==> src/rtl/mips_dmem_responder.sv <==
// Data-memory responder for the MIPS CPU: word-addressed RAM served one access at a time
// after WAIT_CYCLES wait states, with a one-cycle ready pulse. Define DMEM_STATS_EN for access counters.
module mips_dmem_responder #(
    parameter int NMEM        = 64,
    parameter int WAIT_CYCLES = 2
) (
    input  logic        clk,
    input  logic        rst_n,
    input  logic [31:0] addr,
    input  logic [31:0] wdata,
    input  logic        memread,
    input  logic        memwrite,
    output logic [31:0] rdata,
    output logic        ready,
`ifdef DMEM_STATS_EN
    output logic        err,
    output logic [15:0] rd_count,
    output logic [15:0] wr_count
`else
    output logic        err
`endif
);

    localparam int AW = (NMEM > 1) ? $clog2(NMEM) : 1;

    typedef enum logic [1:0] {S_IDLE, S_WAIT, S_DONE} state_t;

    state_t      state_reg, state_next;
    logic [3:0]  count_reg, count_next;
    logic [31:0] addr_reg, wdata_reg;
    logic        rd_reg, wr_reg;
    logic        latch;
    logic        ready_reg, ready_next;
    logic        err_reg, err_next;
    logic        rvalid_reg, rvalid_next;
    logic [31:0] mem_q;
    logic [31:0] mem [NMEM];

    logic          req, bad, access, mem_we;
    logic [AW-1:0] widx;

    assign req    = memread | memwrite;
    assign widx   = addr_reg[AW+1:2];
    assign bad    = (addr_reg[1:0] != 2'b00) ||
                    (addr_reg[31:2] >= 30'(NMEM)) ||
                    (rd_reg && wr_reg);
    assign access = (state_reg == S_WAIT) && req && (count_reg == 4'd0);
    assign mem_we = access && wr_reg && !bad;

    always_comb begin
        state_next  = state_reg;
        count_next  = count_reg;
        latch       = 1'b0;
        ready_next  = 1'b0;
        err_next    = 1'b0;
        rvalid_next = 1'b0;
        case (state_reg)
            S_IDLE: begin
                if (req) begin
                    state_next = S_WAIT;
                    count_next = 4'(WAIT_CYCLES);
                    latch      = 1'b1;
                end
            end
            S_WAIT: begin
                if (!req) begin
                    state_next = S_IDLE;
                    count_next = 4'd0;
                end else if (count_reg != 4'd0) begin
                    count_next = count_reg - 4'd1;
                end else begin
                    state_next  = S_DONE;
                    ready_next  = 1'b1;
                    err_next    = bad;
                    rvalid_next = rd_reg && !bad;
                end
            end
            S_DONE: begin
                state_next = S_IDLE;
            end
            default: begin
                state_next = S_IDLE;
            end
        endcase
    end

    always_ff @(posedge clk or negedge rst_n) begin
        if (!rst_n) begin
            state_reg  <= S_IDLE;
            count_reg  <= 4'd0;
            addr_reg   <= 32'd0;
            wdata_reg  <= 32'd0;
            rd_reg     <= 1'b0;
            wr_reg     <= 1'b0;
            ready_reg  <= 1'b0;
            err_reg    <= 1'b0;
            rvalid_reg <= 1'b0;
        end else begin
            state_reg  <= state_next;
            count_reg  <= count_next;
            ready_reg  <= ready_next;
            err_reg    <= err_next;
            rvalid_reg <= rvalid_next;
            if (latch) begin
                addr_reg  <= addr;
                wdata_reg <= wdata;
                rd_reg    <= memread;
                wr_reg    <= memwrite;
            end
        end
    end

    // RAM has no reset; its read port is registered and only exposed while a good load is in DONE.
    always_ff @(posedge clk) begin
        if (mem_we) begin
            mem[widx] <= wdata_reg;
        end
        mem_q <= mem[widx];
    end

    assign rdata = rvalid_reg ? mem_q : 32'd0;
    assign ready = ready_reg;
    assign err   = err_reg;

`ifdef DMEM_STATS_EN
    logic [15:0] rd_count_reg, wr_count_reg;

    always_ff @(posedge clk or negedge rst_n) begin
        if (!rst_n) begin
            rd_count_reg <= 16'd0;
            wr_count_reg <= 16'd0;
        end else begin
            if (access && rd_reg && !bad && rd_count_reg != 16'hFFFF) begin
                rd_count_reg <= rd_count_reg + 16'd1;
            end
            if (mem_we && wr_count_reg != 16'hFFFF) begin
                wr_count_reg <= wr_count_reg + 16'd1;
            end
        end
    end

    assign rd_count = rd_count_reg;
    assign wr_count = wr_count_reg;
`endif

endmodule

==> config.mk <==
export PLATFORM = asap7
export DESIGN_NAME = mips_dmem_responder
export DESIGN_NICKNAME = d
export VERILOG_FILES = /design/src/rtl/mips_dmem_responder.sv
export SDC_FILE = /design/constraint.sdc
export NUM_CORES = 2
export LEC_CHECK = 0
export BUFFER_PORTS_ARGS = -buffer_cell BUFx2_ASAP7_75t_R
export CAP_MARGIN = 20
export CORE_AREA = 1 1 40.8 80.7
export CORNER = WC
export DETAILED_ROUTE_END_ITERATION = 8
export DIE_AREA = 0 0 41.8 81.7
export GPL_ROUTABILITY_DRIVEN = 0
export SYNTH_ARGS = -nofsm -noshare
export SYNTH_HDL_FRONTEND = slang
export SYNTH_SLANG_ARGS = --single-unit
==> constraint.sdc <==
# times in ps, capacitances in fF
create_clock -name clk -period 460 [get_ports clk]
set_input_delay 23 -clock clk [delete_from_list [all_inputs] [get_ports clk]]
set_output_delay 23 -clock clk [all_outputs]
set_load 2 [all_outputs]
==> results.toml <==
[outcome]
outcome = "finished with violations"
violations = "setup timing"

[power_and_ir_drop]
comb_power_share_pct = 46.9
p_clk_share_pct = 23.8
p_leak_nw = 23600
p_total_mw = 16.1
netSwitchingPower_mw = 6.15
ir_worst_vdd_mv = 5.20
seqPwrFrac_pct = 29.3
switching_share_pct = 38.3
p_per_area_nw_per_um2 = 10000
p_int_mw = 9.90

[floorplanning]
die_w_um = 41.8
fp.coreArea_sq_um = 3150
std_cell_rows = 294
die_height_um = 81.7
ios = 102
start_util_pct = 44.9
design.die.area_sq_um = 3420

[timing]
skew_ps = 26.9
setup_ws_ps = -149
fmax_mhz = 1640
period_needed_ps = 609
finalSetupViolCount = 2093
finalCritPeriodShare_pct = 132
maxSlewHeadroom_pct = 3.68
drv_slew = 0
rsz0062_at_grt = "true"
tightest_slew_ps = 308
hold_viol_final = 0

[clock_network]
clock_sinks = 2155
cts_tree = "built"
cts.clk_slew.worst_paths_ps = 25
cts_buffers = 105
clk_latency_ps = 165
htree_levels = 3
clk_path_buf_depth = 3
clockRootBuffer = "BUFx16f"

[final_layout]
largest_register_ffs = 2048
stdcell_count = 11400
layout_commonest_cell = "AND2x2"
nNetsFinal = 10700
drive_gt1_share_pct = 45.0
final_cell_mix = "AND2x2 (2113), DFFHQNx1 (2080), AOI21x1 (2064), BUFx2 (985), BUFx6f (455)"
fillers = 15200
regMostFlops = "mem"
syn_to_final_growth_pct = 13.1
antenna_cells = 0

[worst_setup_path]
critPathTopFamily = "compound AO/OA/AOI/OAI gates"
critical_path.cell_chain = "BUFx6f > BUFx2 > AND2x2 > BUFx10 > AO221x1 > AO221x2 > AO22x2 > OR5x1"
end_kind = "register"
crit_path_top_delay_cell = "DFFASRHQNx1"
worstSetupPathType = "register to register"
cp.required_ps = 609
cpPeakStageDelay_ps = 101
critPathBufInv = 3
crit_fanout = 28
start_kind = "register"
worstPathArrival_ps = 758

[worst_hold_path]
hp-class = "input port to async pin"

[detailed_routing]
wl_per_cell_um = 4.20
drcViolationCount = 0
viasPerCell = 8.91
drt_iter0_drc = 1828
wl_um = 48100
drtPass1Iterations = 6
ant_nets = 0
num_vias = 102000

[placement]
numPortBuffers = 101
placedCellCount = 10700
dp_hpwl_um = 34300
pre_cts_slack_ps = -191

[yosys]
ys_warn_count = 1
syn_area_per_cell_sq_um = 0.147
syn-cell-area_sq_um = 1420
synth.ff_latch_count = 2155
yosysSeqAreaShare_pct = 44.8
ys_async_sr_fraction_pct = 3.48
synth_flop_cell = "DFFHQNx1"
synthCells = 9656
synth.distinct_cells = 43

[global_routing]
grt_pass1_wl_um = 64900
grt_pass1_vias = 89800
grt_max_degree = 35
grt_usage_pct = 16.3
grt_overflow = 0

[flow_run]
maxCapViolations = 0
-- worst paths after layout --
check / startpoint / to / slack (ps) / depth (start not counted)
min reg2reg: wdata_reg[17]$_DFFE_PN0P_ / mem[3][17]$_DFFE_PP_ / 95 / 1
max: addr_reg[2]$_DFFE_PN0P_ / mem_q[27]$_DFF_P_ / -149 / 8
min in group clk: wdata[24] / wdata_reg[24]$_DFFE_PN0P_ / 36 / 7
max in group asynchronous: rst_n / addr_reg[28]$_DFFE_PN0P_ / 277 / 7
max reg2reg: addr_reg[2]$_DFFE_PN0P_ / mem_q[27]$_DFF_P_ / -149 / 8
min: rst_n / wdata_reg[17]$_DFFE_PN0P_ / 31 / 6
-- cell type report --
cell class | count | area, sq um | area share, %
sequential | 2155 | 635 | 39.7
tie | 75 | 3.28 | 0.205
clock buffer | 164 | 58.2 | 3.64
clock inverter | 30 | 3.24 | 0.202
tap | 736 | 21.5 | 1.34
inverter | 303 | 13.4 | 0.836
timing repair buffer | 1750 | 180 | 11.2
multi-input combinational | 6223 | 687 | 42.9
-- stage by stage --
step                utilization, %  hold slack, ps  instance area, sq um  TNS (ps)
global route                  50.8            22.3                  1600   -239329
detailed placement            47.0            59.6                  1480   -192735
finish                        50.8            30.6                  1600   -229596
global placement              47.0            59.4                  1480   -187591
floorplan                        -           -5.25                  1420    -86546
CTS                           50.4          0.0946                  1590   -224494
-- logic make-up (layout without fill, tap and decap cells) --
group	Yosys count	after routing	share of synthesized area, %
buf+inv	1277	2247	7.04
other cells	1	75	0.00309
simple gates	2783	2783	17.6
flops	2155	2155	44.8
compound gates	3440	3440	30.5
-- power by group through the flow --
stage | registers, mW | clock network [mW] | logic (mW)
after floorplan | 4.75 | 0 | 4.70
after global placement | 4.86 | 0 | 7.08
after detailed placement | 4.85 | 0 | 7.08
after CTS | 4.71 | 3.83 | 7.37
after global routing | 4.71 | 3.95 | 7.67
final | 4.71 | 3.83 | 7.54
-- per-layer routing --
metal	routed length, um	track usage [%]	vias to the layer above
M5	2400	5.14	19
M3	26600	38.6	6313
M6	10	0.00543	12
M1	-	-	35000
M4	4160	2.69	795
M2	14900	31.6	59700
M7	51	0.129	-
-- worst reg2reg max path, delay by kind of cell, from the launching register on --
| family | cells | stage delay [ps] |
|---|---|---|
| AOI/OAI and AO/OA | 3 | 246 |
| and+or+nand+nor | 2 | 117 |
| buffers and inverters | 3 | 135 |
| DFF | 1 | 101 |
-- cells in the mapped netlist (2+ instances only) --
| master | instances | area (sq um) |
|---|---|---|
| AND2x2 | 2175 | 190 |
| AND3x1 | 22 | 1.92 |
| AND4x1 | 103 | 10.5 |
| AO211x2 | 2 | 0.467 |
| AO21x1 | 133 | 11.6 |
| AO221x1 | 187 | 27.3 |
| AO222x2 | 8 | 1.40 |
| AO22x1 | 58 | 7.61 |
| AO31x2 | 17 | 3.97 |
| AO32x1 | 9 | 1.05 |
| AOI21x1 | 2064 | 241 |
| AOI221x1 | 6 | 1.22 |
| AOI22x1 | 7 | 1.02 |
| BUFx2 | 537 | 39.1 |
| BUFx3 | 278 | 24.3 |
| BUFx4f | 6 | 0.700 |
| BUFx6f | 153 | 22.3 |
| DFFASRHQNx1 | 75 | 28.4 |
| DFFHQNx1 | 2080 | 607 |
| INVx1 | 302 | 13.2 |
| NAND2x1 | 69 | 6.04 |
| NAND2x2 | 2 | 0.292 |
| NAND3x1 | 6 | 0.962 |
| NOR2x1 | 108 | 9.45 |
| NOR2x2 | 48 | 7.00 |
| OA211x2 | 77 | 8.98 |
| OA21x2 | 14 | 1.43 |
| OA222x2 | 8 | 1.40 |
| OA22x2 | 438 | 63.9 |
| OAI21x1 | 14 | 1.63 |
| OAI22x1 | 395 | 57.6 |
| OR2x2 | 23 | 2.01 |
| OR3x1 | 145 | 12.7 |
| OR4x1 | 77 | 7.86 |
| OR5x1 | 2 | 0.233 |
-- repair_timing --
| action | 4_1_cts | 5_1_grt |
|---|---|---|
| setup buffers | 63 | 35 |
| setup endpoints to repair | 2112 | 2111 |
| pin swaps | 72 | 51 |
| cloned | 7 | 9 |
| hold endpoints to repair | 149 | 0 |
| hold buffers | 386 | 0 |
No activity file was read; power rests on OpenSTA's default activity.
